The PDK used here is IHP SG13G2 with a modified .lib file: the timing, capacitance and power values were changed, while the .lef, .gds and wire RC files are unchanged. All results below are for the modified .lib, and differ from what the original PDK gives.

`src/rtl/core_sequencer.sv`:
```
// Multi-cycle fetch/decode/execute/mem/writeback sequencer with prioritised trap entry.
// Optional 64-bit retired-instruction counter enabled by defining INSTRET_COUNTER_EN.
module core_sequencer #(
   parameter int unsigned MEM_TIMEOUT = 255,
   parameter int unsigned CNT_W       = 8
) (
   input  logic        clk,
   input  logic        resetb,
   output logic        im_req,
   input  logic        im_ready,
   output logic        ir_we,
   input  logic [3:0]  dec_dm_be,
   input  logic        dec_dm_we,
   input  logic        dec_regwrite,
   input  logic        dec_csr_wr,
   input  logic        dec_redirect,
   input  logic        dec_mret,
   input  logic        dec_exc_unsupported,
   input  logic        dec_exc_illegal,
   input  logic        dec_exc_inst_misaligned,
   input  logic        dec_exc_mem_misaligned,
   output logic        dm_req,
   output logic        dm_we,
   input  logic        dm_ready,
   output logic        rf_we,
   output logic        csr_we,
   output logic        pc_we,
   output logic [1:0]  pc_sel,
   output logic        trap_enter,
   output logic [3:0]  trap_cause,
   output logic        instr_retired,
   output logic [63:0] instret,
   output logic [2:0]  state
);

   typedef enum logic [2:0] {
      S_RESET     = 3'd0,
      S_FETCH     = 3'd1,
      S_DECODE    = 3'd2,
      S_EXECUTE   = 3'd3,
      S_MEM       = 3'd4,
      S_WRITEBACK = 3'd5,
      S_TRAP      = 3'd6
   } state_t;

   localparam logic [CNT_W-1:0] TIMEOUT_VAL = CNT_W'(MEM_TIMEOUT);

   state_t           state_q, state_d;
   logic [CNT_W-1:0] cnt_q, cnt_d, cnt_inc;
   logic [3:0]       cause_q, cause_d;
   logic             timeout;

   always_ff @(posedge clk) begin
      if (!resetb) begin
         state_q <= S_RESET;
         cnt_q   <= '0;
         cause_q <= '0;
      end else begin
         state_q <= state_d;
         cnt_q   <= cnt_d;
         cause_q <= cause_d;
      end
   end

   assign cnt_inc = (cnt_q == '1) ? cnt_q : cnt_q + 1'b1;
   assign timeout = (MEM_TIMEOUT != 0) && (cnt_q == TIMEOUT_VAL);

   // Counter defaults to zero outside the two wait states, which clears it on entry to either.
   always_comb begin
      state_d       = state_q;
      cnt_d         = '0;
      cause_d       = cause_q;
      im_req        = 1'b0;
      ir_we         = 1'b0;
      dm_req        = 1'b0;
      dm_we         = 1'b0;
      rf_we         = 1'b0;
      csr_we        = 1'b0;
      pc_we         = 1'b0;
      pc_sel        = 2'd0;
      trap_enter    = 1'b0;
      trap_cause    = 4'd0;
      instr_retired = 1'b0;
      case (state_q)
         S_RESET: state_d = S_FETCH;
         S_FETCH: begin
            im_req = 1'b1;
            if (im_ready) begin
               ir_we   = 1'b1;
               state_d = S_DECODE;
            end else if (timeout) begin
               cause_d = 4'd1;
               state_d = S_TRAP;
            end else begin
               cnt_d = cnt_inc;
            end
         end
         S_DECODE: begin
            if (dec_exc_inst_misaligned) begin
               cause_d = 4'd0;
               state_d = S_TRAP;
            end else if (dec_exc_illegal || dec_exc_unsupported) begin
               cause_d = 4'd2;
               state_d = S_TRAP;
            end else if (dec_exc_mem_misaligned) begin
               cause_d = dec_dm_we ? 4'd6 : 4'd4;
               state_d = S_TRAP;
            end else begin
               state_d = S_EXECUTE;
            end
         end
         S_EXECUTE: state_d = (dec_dm_be != '0) ? S_MEM : S_WRITEBACK;
         S_MEM: begin
            dm_req = 1'b1;
            dm_we  = dec_dm_we;
            if (dm_ready) begin
               state_d = S_WRITEBACK;
            end else if (timeout) begin
               cause_d = dec_dm_we ? 4'd7 : 4'd5;
               state_d = S_TRAP;
            end else begin
               cnt_d = cnt_inc;
            end
         end
         S_WRITEBACK: begin
            rf_we         = dec_regwrite & ~dec_dm_we;
            csr_we        = dec_csr_wr;
            pc_we         = 1'b1;
            pc_sel        = dec_mret ? 2'd3 : (dec_redirect ? 2'd1 : 2'd0);
            instr_retired = 1'b1;
            state_d       = S_FETCH;
         end
         S_TRAP: begin
            trap_enter = 1'b1;
            trap_cause = cause_q;
            pc_we      = 1'b1;
            pc_sel     = 2'd2;
            state_d    = S_FETCH;
         end
         default: state_d = S_RESET;
      endcase
   end

   assign state = state_q;

`ifdef INSTRET_COUNTER_EN
   logic [63:0] instret_q;
   always_ff @(posedge clk) begin
      if (!resetb)            instret_q <= '0;
      else if (instr_retired) instret_q <= instret_q + 64'd1;
   end
   assign instret = instret_q;
`else
   assign instret = '0;
`endif

endmodule
```
`config.mk`:
```
export PLATFORM = ihp-sg13g2
export DESIGN_NAME = core_sequencer
export DESIGN_NICKNAME = d
export VERILOG_FILES = /design/src/rtl/core_sequencer.sv
export SDC_FILE = /design/constraint.sdc
export NUM_CORES = 1
export LEC_CHECK = 0
export ABC_AREA = 1
export BUFFER_PORTS_ARGS = -buffer_cell sg13g2_buf_4
export CORE_MARGIN = 30
export CORE_UTILIZATION = 39
export DETAILED_ROUTE_END_ITERATION = 10
export GPL_TIMING_DRIVEN = 1
export LIB_FILES = /design/modified/sg13g2_stdcell_typ_1p20V_25C.lib
export PLACE_DENSITY_LB_ADDON = 0.25
export SYNTH_ARGS = -nofsm -noshare
export SYNTH_HDL_FRONTEND = slang
export SYNTH_SLANG_ARGS = --single-unit
```
`constraint.sdc`:
```
create_clock -name clk -period 2.6 [get_ports clk]
set_clock_uncertainty 0.05 [all_clocks]
set_input_delay 0.13 -clock clk [delete_from_list [all_inputs] [get_ports clk]]
set_output_delay 0.13 -clock clk [all_outputs]
set_load 0.05 [all_outputs]
```
`ihp-sg13g2_excerpts/config.mk`:
```
# Excerpt of ihp-sg13g2/config.mk
# The design's config.mk overrides what is set with ?=.
export DONT_USE_CELLS += \
sg13g2_lgcp_1 \
sg13g2_sighold \
sg13g2_slgcp_1 \
sg13g2_dfrbp_2
export MIN_ROUTING_LAYER    ?= Metal2
export MAX_ROUTING_LAYER    ?= Metal5
```
`ihp-sg13g2_excerpts/tech.lef`:
```
# Excerpt of ihp-sg13g2/lef/sg13g2_tech.lef
LAYER Metal2
  TYPE ROUTING ;
  DIRECTION VERTICAL ;
  PITCH 0.48 ;
  WIDTH 0.20 ;
END Metal2
LAYER Metal3
  TYPE ROUTING ;
  DIRECTION HORIZONTAL ;
  PITCH 0.42 ;
  WIDTH 0.20 ;
END Metal3
LAYER Metal4
  TYPE ROUTING ;
  DIRECTION VERTICAL ;
  PITCH 0.48 ;
  WIDTH 0.20 ;
END Metal4
LAYER Metal5
  TYPE ROUTING ;
  DIRECTION HORIZONTAL ;
  PITCH 0.42 ;
  WIDTH 0.20 ;
END Metal5
# Excerpt of ihp-sg13g2/lef/sg13g2_stdcell.lef
SITE CoreSite
  CLASS CORE ;
  SIZE 0.48 BY 3.78 ;
END CoreSite
```
`ihp-sg13g2_excerpts/setRC.tcl`:
```
# Excerpt of ihp-sg13g2/setRC.tcl
# kohm/um and pF/um, for estimates until the routed wires are extracted.
set_layer_rc -layer Metal2 -resistance 2.53519E-03 -capacitance 1.69121E-04
set_layer_rc -layer Metal3 -resistance 1.54329E-03 -capacitance 1.82832E-04
set_layer_rc -layer Metal4 -resistance 6.31424E-04 -capacitance 1.66454E-04
set_layer_rc -layer Metal5 -resistance 6.84051E-04 -capacitance 8.57431E-05
set_wire_rc -signal -resistance 2.07259E-03 -capacitance 1.73072E-04
set_wire_rc -clock -resistance 2.48603E-03 -capacitance 1.44812E-04
```
`ihp-sg13g2_excerpts/modified/cells.lib`:
```
/* modified .lib: these are not the original PDK's values */
/* An excerpt, not the whole library; the values are the modified ones that the flow read. Cells:
   for some kinds of gate, the type with the most instances after synthesis of the first run. Some
   cells of the worst setup path after layout of the first run are included. Delay tables are given
   for some arcs of that path, cut to the rows and columns near its slews and loads. Further tables
   are examples, with their first few index points only. Everything else is left out. */
/* /design/modified/sg13g2_stdcell_typ_1p20V_25C.lib (modified) */
library (sg13g2_stdcell_typ_1p20V_25C) {
  delay_model : table_lookup;
  capacitive_load_unit (1,pf);
  leakage_power_unit : "1pW";
  time_unit : "1ns";
  voltage_unit : "1V";
  nom_voltage : 1.2;
  power_lut_template (POWER_7x7ds1) {
    variable_1 : input_transition_time;
    variable_2 : total_output_net_capacitance;
  }
  lu_table_template (TIMING_DELAY_7x7ds1) {
    variable_1 : input_net_transition;
    variable_2 : total_output_net_capacitance;
  }
  power_lut_template (passive_POWER_7x1ds1) {
    variable_1 : input_transition_time;
  }
  cell (sg13g2_a21oi_1) {
    area : 9.072;
    cell_leakage_power : 160.268;
    pin (Y) {
      direction : "output";
      function : "!((A1*A2)+B1)";
      max_capacitance : 0.3;
      timing () {
        related_pin : "A1";
        timing_sense : negative_unate;
        timing_type : combinational;
        cell_rise (TIMING_DELAY_7x7ds1) {
          index_1 ("0.0186, 0.0966");
          index_2 ("0.001, 0.0234, 0.039");
          values ( \
            "0.0473793, 0.18049, 0.271423", \
            "0.0733743, 0.213274, 0.304635" \
          );
        }
      }
    }
    pin (A1) {
      direction : "input";
      capacitance : 0.00280295;
    }
    pin (A2) {
      direction : "input";
      capacitance : 0.00283603;
    }
    pin (B1) {
      direction : "input";
      capacitance : 0.00267681;
    }
  }
  cell (sg13g2_and2_1) {
    area : 9.072;
    cell_leakage_power : 280.724;
    pin (X) {
      direction : "output";
      function : "(A*B)";
      max_capacitance : 0.3;
      timing () {
        related_pin : "A";
        timing_sense : positive_unate;
        timing_type : combinational;
        cell_rise (TIMING_DELAY_7x7ds1) {
          index_1 ("0.0186, 0.0966");
          index_2 ("0.001, 0.0234, 0.039");
          values ( \
            "0.0629826, 0.128328, 0.169846", \
            "0.0935628, 0.159833, 0.201278" \
          );
        }
      }
    }
    pin (A) {
      direction : "input";
      capacitance : 0.00256799;
    }
    pin (B) {
      direction : "input";
      capacitance : 0.00256148;
    }
  }
  cell (sg13g2_buf_1) {
    area : 7.2576;
    cell_leakage_power : 249.316;
    pin (X) {
      direction : "output";
      function : "A";
      max_capacitance : 0.3;
      internal_power () {
        related_pin : "A";
        rise_power (POWER_7x7ds1) {
          index_1 ("0.0186, 0.0966, 0.174");
          index_2 ("0.001, 0.0234, 0.039");
          values ( \
            "0.00365723, 0.00391963, 0.00391289", \
            "0.00348355, 0.00369863, 0.00374778", \
            "0.00350787, 0.00366564, 0.00367116" \
          );
        }
      }
    }
    pin (A) {
      direction : "input";
      capacitance : 0.00237656;
    }
  }
  cell (sg13g2_buf_4) {
    area : 14.5152;
    pin (X) {
      direction : "output";
      function : "A";
      max_capacitance : 1.2;
      timing () {
        related_pin : "A";
        timing_sense : positive_unate;
        timing_type : combinational;
        cell_rise (TIMING_DELAY_7x7ds1) {
          index_1 ("0.0186, 0.0966, 0.174");
          index_2 ("0.001, 0.0936");
          values ( \
            "0.0984992, 0.203596", \
            "0.156461, 0.263202", \
            "0.197476, 0.307654" \
          );
        }
      }
    }
    pin (A) {
      direction : "input";
      capacitance : 0.00388726;
    }
  }
  cell (sg13g2_dfrbpq_1) {
    area : 48.9888;
    cell_leakage_power : 980.191;
    pin (Q) {
      direction : "output";
      function : "IQ";
      max_capacitance : 0.3;
      timing () {
        related_pin : "CLK";
        timing_sense : non_unate;
        timing_type : rising_edge;
        cell_rise (TIMING_DELAY_7x7ds1) {
          index_1 ("0.0186, 0.0966, 0.174");
          index_2 ("0.0234, 0.039, 0.0648");
          values ( \
            "0.248143, 0.296657, 0.377151", \
            "0.290866, 0.33951, 0.419604", \
            "0.31948, 0.368112, 0.448193" \
          );
        }
      }
    }
    pin (CLK) {
      direction : "input";
      capacitance : 0.00271429;
      internal_power () {
        rise_power (passive_POWER_7x1ds1) {
          index_1 ("0.0186, 0.0966, 0.174");
          values ( \
            "0.0104945, 0.0101275, 0.0101526" \
          );
        }
      }
    }
    pin (D) {
      direction : "input";
      capacitance : 0.00139123;
    }
    pin (RESET_B) {
      direction : "input";
      capacitance : 0.00498493;
    }
    ff (IQ,IQN) {
      clear : "RESET_B'";
      clocked_on : "CLK";
      next_state : "D";
    }
  }
  cell (sg13g2_inv_1) {
    area : 5.4432;
    cell_leakage_power : 94.5048;
    pin (Y) {
      direction : "output";
      function : "!(A)";
      max_capacitance : 0.3;
      timing () {
        related_pin : "A";
        timing_sense : negative_unate;
        timing_type : combinational;
        cell_fall (TIMING_DELAY_7x7ds1) {
          index_1 ("0.0966, 0.174, 0.3294");
          index_2 ("0.001, 0.0234, 0.039, 0.0648");
          values ( \
            "0.040081, 0.119028, 0.157037, 0.215797", \
            "0.0509109, 0.153414, 0.198134, 0.262457", \
            "0.0646078, 0.204868, 0.262558, 0.340622" \
          );
        }
      }
    }
    pin (A) {
      direction : "input";
      capacitance : 0.0029248;
    }
  }
  cell (sg13g2_nand2_1) {
    area : 7.2576;
    cell_leakage_power : 83.683;
    pin (Y) {
      direction : "output";
      function : "!(A*B)";
      max_capacitance : 0.3;
      timing () {
        related_pin : "A";
        timing_sense : negative_unate;
        timing_type : combinational;
        cell_rise (TIMING_DELAY_7x7ds1) {
          index_1 ("0.0186, 0.0966, 0.174");
          index_2 ("0.001, 0.0234, 0.039");
          values ( \
            "0.0218093, 0.0833859, 0.124892", \
            "0.0419574, 0.124332, 0.167319", \
            "0.0520121, 0.156776, 0.204897" \
          );
        }
      }
    }
    pin (A) {
      direction : "input";
      capacitance : 0.00366513;
    }
    pin (B) {
      direction : "input";
      capacitance : 0.00378221;
    }
  }
  cell (sg13g2_nor2_1) {
    area : 7.2576;
    cell_leakage_power : 106.971;
    pin (Y) {
      direction : "output";
      function : "!(A+B)";
      max_capacitance : 0.3;
      internal_power () {
        related_pin : "B";
        rise_power (POWER_7x7ds1) {
          index_1 ("0.0186, 0.0966, 0.174");
          index_2 ("0.001, 0.0234");
          values ( \
            "0.00197527, 0.00234472", \
            "0.0019015, 0.00212074", \
            "0.00203776, 0.00210118" \
          );
        }
      }
    }
    pin (A) {
      direction : "input";
      capacitance : 0.00352719;
    }
    pin (B) {
      direction : "input";
      capacitance : 0.00338611;
    }
  }
  cell (sg13g2_nor3_1) {
    area : 9.072;
    pin (Y) {
      direction : "output";
      function : "!(A+B+C)";
      max_capacitance : 0.3;
      timing () {
        related_pin : "B";
        timing_sense : negative_unate;
        timing_type : combinational;
        cell_rise (TIMING_DELAY_7x7ds1) {
          index_1 ("0.0966, 0.174");
          index_2 ("0.001, 0.0234");
          values ( \
            "0.101307, 0.313839", \
            "0.118044, 0.34139" \
          );
        }
      }
    }
    pin (A) {
      direction : "input";
      capacitance : 0.00349274;
    }
    pin (B) {
      direction : "input";
      capacitance : 0.00350582;
    }
    pin (C) {
      direction : "input";
      capacitance : 0.00336256;
    }
  }
  cell (sg13g2_o21ai_1) {
    area : 9.072;
    cell_leakage_power : 146.902;
    pin (Y) {
      direction : "output";
      function : "!((A1+A2)*B1)";
      max_capacitance : 0.3;
      timing () {
        related_pin : "A2";
        timing_sense : negative_unate;
        timing_type : combinational;
        cell_rise (TIMING_DELAY_7x7ds1) {
          index_1 ("0.0966, 0.174");
          index_2 ("0.001, 0.0234");
          values ( \
            "0.0896553, 0.257032", \
            "0.110713, 0.292531" \
          );
        }
      }
    }
    pin (A1) {
      direction : "input";
      capacitance : 0.00424815;
    }
    pin (A2) {
      direction : "input";
      capacitance : 0.00420916;
    }
    pin (B1) {
      direction : "input";
      capacitance : 0.00404413;
    }
  }
  cell (sg13g2_tiehi) {
    area : 7.2576;
    cell_leakage_power : 66.776;
    pin (L_HI) {
      direction : "output";
      function : "1";
    }
  }
}
```
(results with the modified .lib)
# Use of the excerpt's cells after synthesis of the first run
[synth_cells_by_type]
columns = ["cell_type", "count", "area_um2"]
rows = [
  ["buf_1", 65, 471.7],
  ["inv_1", 22, 119.8],
  ["nor2_1", 17, 123.4],
  ["dfrbpq_1", 14, 685.8],
  ["nand2_1", 13, 94.3],
  ["nor3_1", 11, 99.8],
  ["a21oi_1", 8, 72.6],
  ["o21ai_1", 4, 36.3],
  ["and2_1", 3, 27.2],
  ["tiehi", 1, 7.3],
  ["other types (13)", 24, 257.6],
  ["all cells", 182, 1995.8],
]

# Slew, load and delay along the final worst setup path of the first run
# Extracted parasitics: loads include the wires, and delays are computed at the effective capacitance, not at the whole load.
[layout_launch]
path_kind = "reg-to-output"
launch_clock_arrival_ns = 0.2510
[layout_path_arcs]
columns = ["cell_type", "pins", "edges", "input_wire_delay_ns", "in_slew_ns", "load_pF", "arc_delay_ns", "t_out_ns"]
rows = [
  ["dfrbpq_1", "CLK -> Q", "rise -> rise", 0.0000, 0.0702, 0.0330, 0.3058, 0.5568],
  ["inv_1", "A -> Y", "rise -> fall", 0.0004, 0.1558, 0.0247, 0.1488, 0.7060],
  ["nor3_1", "B -> Y", "fall -> rise", 0.0002, 0.1064, 0.0149, 0.2360, 0.9421],
  ["inv_1", "A -> Y", "rise -> fall", 0.0002, 0.2297, 0.0182, 0.1447, 1.0870],
  ["o21ai_1", "A2 -> Y", "fall -> rise", 0.0001, 0.1131, 0.0044, 0.1202, 1.2073],
  ["buf_4", "A -> X", "rise -> rise", 0.0000, 0.0949, 0.0563, 0.2179, 1.4253],
]
[layout_path_end]
arrival_ns = 1.4268
t_required_ns = 2.4200
path_slack_ns = 0.9932

(results with the modified .lib)
==> results.cfg, run 1 <==
[outcome]
outcome = complete, no violations

[cts]
clkTransAtPathRegs_ns = 0.07
holdBufCountCts = 0
tritoncts = done
clockRootBuffer = sg13g2_buf_4
cts-root-to-sink-buffers = 2
postCtsSetupBuffers = 0
cts.repair.resized = 0
worst_skew_pair.late_latency_ns = 0.25
h_tree_level_count = 1
clkSinkCount = 14
tritoncts.num_buffers = 3

[worst_setup_path]
crit_path_max_fanout = 6
critical_path.endpoint_type = primary output
timing.critical_path.arrival_ns = 1.43
timing_worst_setup_path_type = reg2out
cp.required_ns = 2.42
timing.critical_path.from_type = flip-flop

[floorplanning]
tap_cells = 0
effective_utilization_at_floorplan = 0.413
floorplan.die.width_um = 132
io-pin-count = 99
floorplan_die_height_um = 132
placementRows = 18
standard_cell_core_area_um2 = 4830
design.die.area_um2 = 17300

[yosys]
netlist_top_cells_count = sg13g2_buf_1, sg13g2_inv_1, sg13g2_nor2_1, sg13g2_dfrbpq_1, sg13g2_nand2_1
synth_seq_cells = 14
synthCells = 182
yosys_warnings = 1
synth_area_um2 = 2000
synth_area_per_cell_um2 = 11.0
synth_ff_type = sg13g2_dfrbpq_1
synthDominantCellAreaShare = 0.344
ys_seq_area_frac = 0.344
synth_cell_types = 23
synth_area_leaders = sg13g2_dfrbpq_1, sg13g2_buf_1, sg13g2_nor2_1
synth_top_area_cell = sg13g2_dfrbpq_1
most_frequent_cell_after_synthesis = sg13g2_buf_1

[grt]
grt_first_pass_wirelength_um = 7860
antenna_found_initial = 0
gr-total-overflow = 0
grt.total_usage = 0.0444
grt_start_max_net_pins = 9
first_global_vias = 962

[drt]
antenna_violating_nets_post_route = 0
detailedRoute.firstIterationViolations = 34
wirelength_metal2_um = 3110
wl_metal3_um = 2720
drt_wl_total_um = 5880
dr_total_vias = 923
via_per_inst = 4.01
post_drt_wl_per_cell_um = 25.6
detail_route.first_pass.iterations = 4
routed.top_layer = Metal4
metal4_length_um = 53
drc = 0

[sta]
setup_repair_after_global_routing_missed_its_margin = false
setup-violations-final = 0
drv_fanout = 0
finalCriticalPeriod_ns = 1.61
hold-worst-slack_ns = 0.0280
setup-tns-final_ns = 0
timing.max_slew.rel_slack = 0.843
slew_viol_final = 0
tightestPinTransition_ns = 0.394
finalCritPeriodShare = 0.618
fmaxAchievable_ghz = 0.622
finalHoldViolCount = 0

[finish]
number_of_diodes_added_for_antenna_fixing = 0
multi_input_area_um2 = 697
n_fill_cell = 305
regArea_um2 = 686
area_growth_pct = 30.5
share_of_cells_above_drive_strength_1 = 0.183
fin_cells = 230
design.final.nets = 249

[power_and_ir_drop]
leakagePower_nw = 191
power_per_cell_area_nw_per_um2 = 287
vdd.ir_drop.worst_uv = 4630

[min_path]
hold_class = in2reg

[flow_run]
max_cap_viol_count = 0

[placed_design]
dp_hpwl_um = 5430
place.gp.congestion = 0.560
placement.io_buffers = 33
count_of_placed_standard_cells_including_taps = 227
-- power by group --
| part | internal (mW) | switching [mW] |
|---|---|---|
| combinational | 0.0678 | 0.272 |
| sequential | 0.312 | 0.0251 |
| clock | 0.0272 | 0.0431 |
-- layout by cell type (no fill, tap or decap) --
master	n
sg13g2_inv_1	22
sg13g2_nand2b_1	2
sg13g2_nor3_1	11
sg13g2_nor2b_1	3
sg13g2_tielo	65
sg13g2_o21ai_1	4
sg13g2_inv_2	1
sg13g2_buf_4	36
sg13g2_nor2_1	17
sg13g2_a21oi_1	8
sg13g2_nor2b_2	2
sg13g2_a22oi_1	1
sg13g2_nor4_1	1
sg13g2_and2_1	3
sg13g2_dfrbpq_1	14
sg13g2_nand2_1	13
sg13g2_tiehi	14
sg13g2_a221oi_1	1
sg13g2_nand4_1	4
sg13g2_nand2_2	1
sg13g2_and3_1	1
sg13g2_nor3_2	2
sg13g2_nand3_1	4
-- worst max-delay path, stage by stage (launching register included) --
cell,delay (ns)
sg13g2_dfrbpq_1,0.31
sg13g2_inv_1,0.15
sg13g2_nor3_1,0.24
sg13g2_inv_1,0.14
sg13g2_o21ai_1,0.12
sg13g2_buf_4,0.22
-- final timing paths --
| check | from | to | slack, ns | cells past startpoint |
|---|---|---|---|---|
| worst min register to register | cause_q[1]$_SDFFE_PN0P_ | cause_q[1]$_SDFFE_PN0P_ | 0.28 | 2 |
| worst max register to register | state[2]$_SDFF_PN0_ | cnt_q[2]$_SDFF_PN0_ | 1.16 | 6 |
| worst min-delay path | resetb | cause_q[0]$_SDFFE_PN0P_ | 0.03 | 3 |
| worst max-delay path | state[2]$_SDFF_PN0_ | pc_sel[1] | 0.99 | 5 |
-- sequential cells by signal, summed over array words and instances (netlist names) --
name,count
state,3
cause_q,3
cnt_q,8
-- layout make-up --
type                    count  share of cell area
multi-input cells          78               0.267
flip-flops and latches     14               0.263
tie cells                  79               0.220
repair buffers             33               0.184
inverters                  23              0.0487
clock buffers               3              0.0167
-- per-layer routing --
metal / up-vias / global-route usage
Metal5: - / 0
Metal4: 0 / 0
Metal3: 10 / 0.0723
Metal2: 380 / 0.109
Metal1: 533 / -
-- cells by family after synthesis --
| group | share of synthesized area |
|---|---|
| buf+inv | 0.300 |
| compound gates | 0.0673 |
| other cells | 0.00727 |
| flops | 0.344 |
| simple gates | 0.282 |
-- per-stage QoR --
step	util	worst slack, ns	power, mW	area, um^2
finish	0.539	0.993	0.747	2610
floorplan	-	0.522	0.613	2550
global placement	0.530	1.17	0.677	2560
detailed placement	0.530	1.17	0.677	2560
global route	0.539	0.875	0.786	2610
CTS	0.539	0.969	0.747	2610
Power figures use the tool's default switching activity.
==> inputs of run 2 (changes only) <==
--- a/config.mk
+++ b/config.mk
@@ -5,10 +5,10 @@
 export SDC_FILE = /design/constraint.sdc
 export NUM_CORES = 1
 export LEC_CHECK = 0
-export ABC_AREA = 1
+export ABC_AREA = 0
 export BUFFER_PORTS_ARGS = -buffer_cell sg13g2_buf_4
 export CORE_MARGIN = 30
-export CORE_UTILIZATION = 39
+export CORE_UTILIZATION = 38
 export DETAILED_ROUTE_END_ITERATION = 10
 export GPL_TIMING_DRIVEN = 1
 export LIB_FILES = /design/modified/sg13g2_stdcell_typ_1p20V_25C.lib
==> constraint.sdc (replaced) <==
create_clock -name clk -period 1.35 [get_ports clk]
set_clock_uncertainty 0.05 [all_clocks]
set_input_delay 0.0675 -clock clk [delete_from_list [all_inputs] [get_ports clk]]
set_output_delay 0.0675 -clock clk [all_outputs]
set_load 0.05 [all_outputs]
(results with the modified .lib)
==> results.cfg, run 2 <==
[outcome]
outcome = complete, no violations

[worst_setup_path]
timing.critical_path.arrival_ns = 1.13
critical_path.endpoint_type = primary output
timing_worst_setup_path_type = reg2out
crit_path_max_fanout = 7
timing.critical_path.from_type = flip-flop
crit-reg2reg-capture = cnt_q[7]$_SDFF_PN0_
worst_r2r_startpoint = cnt_q[1]$_SDFF_PN0_
reg2reg_setup_slack_ns = 0.15
origin_of_the_worst_setup_path = state[0]$_SDFF_PN0_
cp.required_ns = 1.23
worstSetupEndpoint = pc_sel[1]
worst-r2r-cell-count = 5

[yosys]
yosys_warnings = 1
synthDominantCellAreaShare = 0.337
synth_top_area_cell = sg13g2_dfrbpq_1
synth_area_um2 = 2040
ys_seq_area_frac = 0.337
synth_ff_type = sg13g2_dfrbpq_1
synth_cell_types = 29
synth_area_leaders = sg13g2_dfrbpq_1, sg13g2_buf_1, sg13g2_nor2_1
synth_area_per_cell_um2 = 11.8
synth_seq_cells = 14
most_frequent_cell_after_synthesis = sg13g2_buf_1
synthCells = 172
netlist_top_cells_count = sg13g2_buf_1, sg13g2_dfrbpq_1, sg13g2_nor2_1, sg13g2_nor3_1, sg13g2_inv_1

[floorplanning]
io-pin-count = 99
tap_cells = 0
effective_utilization_at_floorplan = 0.389
design.die.area_um2 = 17700
floorplan.die.width_um = 133
standard_cell_core_area_um2 = 5240
placementRows = 19
floorplan_die_height_um = 133

[sta]
setup-tns-final_ns = 0
finalHoldViolCount = 0
drv_fanout = 0
timing.max_slew.rel_slack = 0.910
setup-violations-final = 0
finalCriticalPeriod_ns = 1.25
fmaxAchievable_ghz = 0.803
finalCritPeriodShare = 0.923
setup_repair_after_global_routing_missed_its_margin = false
tightestPinTransition_ns = 0.225
slew_viol_final = 0

[cts]
tritoncts = done
clkSinkCount = 14
cts-root-to-sink-buffers = 2
clockRootBuffer = sg13g2_buf_4
clkTransAtPathRegs_ns = 0.07
worst_skew_pair.late_latency_ns = 0.25
tritoncts.num_buffers = 3
postCtsSetupBuffers = 0
h_tree_level_count = 1

[placed_design]
dp_hpwl_um = 5330
detailed_place.area_um2 = 2610
place.gp.congestion = 0.564
count_of_placed_standard_cells_including_taps = 219
placement.io_buffers = 33

[drt]
via_per_inst = 3.99
dr_total_vias = 882
post_drt_wl_per_cell_um = 26.5
detailedRoute.firstIterationViolations = 23
antenna_violating_nets_post_route = 0
drc = 0
detail_route.first_pass.iterations = 3
drt_wl_total_um = 5860

[finish]
most_frequent_cells_in_the_layout = sg13g2_tielo, sg13g2_buf_4, sg13g2_tiehi, sg13g2_nor2_1, sg13g2_dfrbpq_1
design.final.nets = 240
area_growth_pct = 30.6
fin_cells = 221
number_of_diodes_added_for_antenna_fixing = 0
share_of_cells_above_drive_strength_1 = 0.226
finish.instance_area_um2 = 2660
n_fill_cell = 334
largest_register_ff_count = 8
largest_register_by_flop_count = cnt_q
final_common_cell = sg13g2_tielo

[power_and_ir_drop]
power_per_cell_area_nw_per_um2 = 396
power.total_mw = 1.05
vdd.ir_drop.worst_uv = 3240
leakagePower_nw = 220

[flow_run]
max_cap_viol_count = 0

[grt]
gr-total-overflow = 0
first_global_vias = 1011
antenna_found_initial = 0
grt.total_usage = 0.0430
grt_first_pass_wirelength_um = 7890
grt_start_max_net_pins = 9

[min_path]
hold_class = in2reg
worstHoldStart = dec_exc_inst_misaligned
## run 2: cell count changes in the layout (fill, tap and decap cells not counted), sizes merged, moves of 3 or more
cell,change
xnor2,+3
nand2,-7
xor2,+4
nor3,-4
inv,-15
and2,+4
## run 2: how the worst min path moves through the flow
stage | to | cells after the start | slack [ns]
after global routing | cause_q[2]$_SDFFE_PN0P_ | 4 | 0.1
after global placement | cause_q[0]$_SDFFE_PN0P_ | 3 | 0.26
final | cause_q[2]$_SDFFE_PN0P_ | 4 | 0.09
after CTS | cause_q[1]$_SDFFE_PN0P_ | 4 | 0.08
after detailed placement | cause_q[0]$_SDFFE_PN0P_ | 3 | 0.25
after floorplan | cause_q[0]$_SDFFE_PN0P_ | 2 | 0.11
## run 2: cells by family (layout without fill, tap and decap cells)
logic type,Yosys count,count (layout),share of synthesized area
compound gates,16,16,0.0828
flops,14,14,0.337
mux,1,1,0.00891
xor+xnor,7,7,0.0499
other cells,2,79,0.00712
simple gates,57,57,0.243
buf+inv,75,47,0.272
## run 2: worst max-delay path, stage by stage (launching register included)
cell and delay (ns):
sg13g2_dfrbpq_2 0.27, sg13g2_nor2b_1 0.15, sg13g2_and2_1 0.16, sg13g2_a21o_2 0.13, sg13g2_buf_4 0.17
## run 2: metrics by stage
stage | util | hold slack [ns] | setup WS (ns)
global placement | 0.498 | 0.257 | 0.171
global route | 0.508 | 0.0963 | 0.0128
CTS | 0.509 | 0.0849 | 0.0115
finish | 0.508 | 0.0925 | 0.104
floorplan | - | 0.105 | -0.100
detailed placement | 0.498 | 0.253 | 0.154
## run 2: area by class of cell
cell class	instances	area (um^2)	area share
Tie cell	79	573	0.215
Multi-Input combinational cell	81	798	0.300
Clock buffer	3	43.5	0.0164
Inverter	8	43.5	0.0164
Timing Repair Buffer	36	512	0.192
Sequential cell	14	691	0.260
## run 2: layer usage
metal,wire length (um),up-vias,GRT usage
Metal1,-,513,-
Metal2,3270,365,0.107
Metal3,2570,4,0.0692
Metal4,12,0,0
Metal5,0,-,0
## run 2: power breakdown
part	switching [mW]	internal (mW)
logic	0.300	0.0584
registers	0.0135	0.550
clock network	0.0786	0.0523
## run 2: timing repair
action,CTS,global route
setup endpoints to repair,5,8
endpoints found under the hold margin,2,0
hold buffers,1,0
gates resized for setup,1,2
pin swaps,0,0
==> inputs of run 3 (changes only) <==
--- a/config.mk
+++ b/config.mk
@@ -8,7 +8,7 @@
 export ABC_AREA = 0
 export BUFFER_PORTS_ARGS = -buffer_cell sg13g2_buf_4
 export CORE_MARGIN = 30
-export CORE_UTILIZATION = 38
+export CORE_UTILIZATION = 39
 export DETAILED_ROUTE_END_ITERATION = 10
 export GPL_TIMING_DRIVEN = 1
 export LIB_FILES = /design/modified/sg13g2_stdcell_typ_1p20V_25C.lib
==> constraint.sdc (replaced) <==
create_clock -name clk -period 1.2 [get_ports clk]
set_clock_uncertainty 0.05 [all_clocks]
set_input_delay 0.06 -clock clk [delete_from_list [all_inputs] [get_ports clk]]
set_output_delay 0.06 -clock clk [all_outputs]
set_load 0.05 [all_outputs]
(results with the modified .lib)
==> results.cfg, run 3 (synthesis results as in run 2) <==
[worst_setup_path]
timing.critical_path.depth = 5
worst_r2r_startpoint = state[2]$_SDFF_PN0_
worst-r2r-cell-count = 5
crit_path_max_fanout = 6
worstSetupEndpoint = trap_cause[1]
critical_path.cell_chain = nand2b_2, buf_8, nor2_2, and2_2, buf_8
timing.critical_path.from_type = flip-flop
worst_path_dominant_cell_family = simple AND/OR/NAND/NOR gates
critical-path-slowest-cell = sg13g2_dfrbpq_2
cp_num_buf_inv = 2
timing.critical_path.arrival_ns = 1.08
crit-reg2reg-capture = cause_q[2]$_SDFFE_PN0P_
origin_of_the_worst_setup_path = state[0]$_SDFF_PN0_
timing_worst_setup_path_type = reg2out
most_used_cell_along_the_critical_path = sg13g2_buf_8
cp.required_ns = 1.09
reg2reg_setup_slack_ns = 0.04
max_stage_delay_ns = 0.26
critical_path.endpoint_type = primary output

[grt]
first_global_vias = 1071
grt.total_usage = 0.0447
antenna_found_initial = 0
gr-total-overflow = 0
grt_first_pass_wirelength_um = 8090
grt_start_max_net_pins = 9

[min_path]
hold_class = in2reg
worst_hold_path.num_cells = 4

[placed_design]
placement.io_buffers = 33
count_of_placed_standard_cells_including_taps = 227
place.gp.congestion = 0.585
preCtsSetupSlack_ns = 0.0574
detailed_place.area_um2 = 2680
dp_hpwl_um = 5330

[floorplanning]
effective_utilization_at_floorplan = 0.394
placementRows = 19
floorplan.die.width_um = 132
standard_cell_core_area_um2 = 5170
design.die.area_um2 = 17500
io-pin-count = 99
floorplan_die_height_um = 132
tap_cells = 0

[sta]
fmaxAchievable_ghz = 0.837
drv_fanout = 0
finalCritPeriodShare = 0.995
timing.max_slew.rel_slack = 0.902
finalCriticalPeriod_ns = 1.19
finalHoldViolCount = 0
slew_viol_final = 0
setup_repair_after_global_routing_missed_its_margin = true
post-route-worst-setup-slack_ns = 0.00562
tightestPinTransition_ns = 0.246
setup-violations-final = 0

[finish]
layout.core_utilization = 0.578
area_growth_pct = 46.6
finish.instance_area_um2 = 2990
fin_cells = 242
final_common_cell = sg13g2_tielo
number_of_diodes_added_for_antenna_fixing = 0
most_frequent_cells_in_the_layout = sg13g2_tielo, sg13g2_buf_4, sg13g2_buf_1, sg13g2_tiehi, sg13g2_buf_8
design.final.nets = 260
largest_register_by_flop_count = cnt_q
largest_register_ff_count = 8
share_of_cells_above_drive_strength_1 = 0.273

[drt]
drt_wl_total_um = 6150
drc = 0
dr_total_vias = 979
post_drt_wl_per_cell_um = 25.4
via_per_inst = 4.05
detail_route.first_pass.iterations = 3
detailedRoute.firstIterationViolations = 19
antenna_violating_nets_post_route = 0

[power_and_ir_drop]
power.total_mw = 1.24
vdd.ir_drop.worst_uv = 3560
leakagePower_nw = 208
power_per_cell_area_nw_per_um2 = 415

[cts]
clkTransAtPathRegs_ns = 0.07
worst_skew_pair.late_latency_ns = 0.25
h_tree_level_count = 1
tritoncts.num_buffers = 3
clockRootBuffer = sg13g2_buf_4
cts-root-to-sink-buffers = 2
tritoncts = done
clkSinkCount = 14

[flow_run]
max_cap_viol_count = 0

[outcome]
outcome = complete, no violations
## run 3: layout make-up
class | count | area (um^2)
inverters | 8 | 45.4
clock buffers | 4 | 50.8
fillers | 312 | 2180
multi-input cells | 81 | 831
repair buffers | 56 | 789
tie cells | 79 | 573
flip-flops and latches | 14 | 697
## run 3: timing repair
item | in CTS | in global routing
pin swaps | 3 | 7
endpoints found under the setup margin | 14 | 19
setup buffers | 6 | 5
hold buffers | 1 | 0
hold endpoints to repair | 5 | 0
gates resized for setup | 15 | 13
## run 3: per-layer routing
metal | share of wire | wire, um | track usage | vias to the layer above
Metal5 | 0 | 0 | 0 | -
Metal4 | 0.0041 | 25 | 0 | 0
Metal3 | 0.49 | 3000 | 0.0807 | 6
Metal2 | 0.51 | 3130 | 0.0999 | 415
Metal1 | - | - | - | 558
## run 3: how the worst min path moves through the flow
stage	from	slack, ns	end
floorplan	resetb	0.1	cause_q[0]$_SDFFE_PN0P_
global placement	resetb	0.24	cause_q[0]$_SDFFE_PN0P_
detailed placement	resetb	0.24	cause_q[0]$_SDFFE_PN0P_
CTS	dec_exc_inst_misaligned	0.07	cause_q[2]$_SDFFE_PN0P_
global route	dec_dm_we	0.07	cause_q[1]$_SDFFE_PN0P_
finish	im_ready	0.07	state[1]$_SDFF_PN0_
## run 3: tightest hold or removal path: stages
cell,delay [ns]
sg13g2_buf_4,0.09
sg13g2_and2_2,0.08
sg13g2_nor2b_1,0.05
sg13g2_a21oi_1,0.06
## run 3: power breakdown
part	total, mW	switching [mW]	internal, mW
Clock	0.163	0.0981	0.0649
Combinational	0.446	0.357	0.0888
Sequential	0.631	0.0121	0.619
Total	1.24	0.468	0.773
## run 3: stage by stage
step	setup TNS (ns)	hold WS [ns]
after floorplan	-0.430	0.0980
after global placement	0	0.242
after detailed placement	0	0.241
after CTS	-0.0259	0.0661
after global routing	-0.553	0.0742
final	0	0.0726
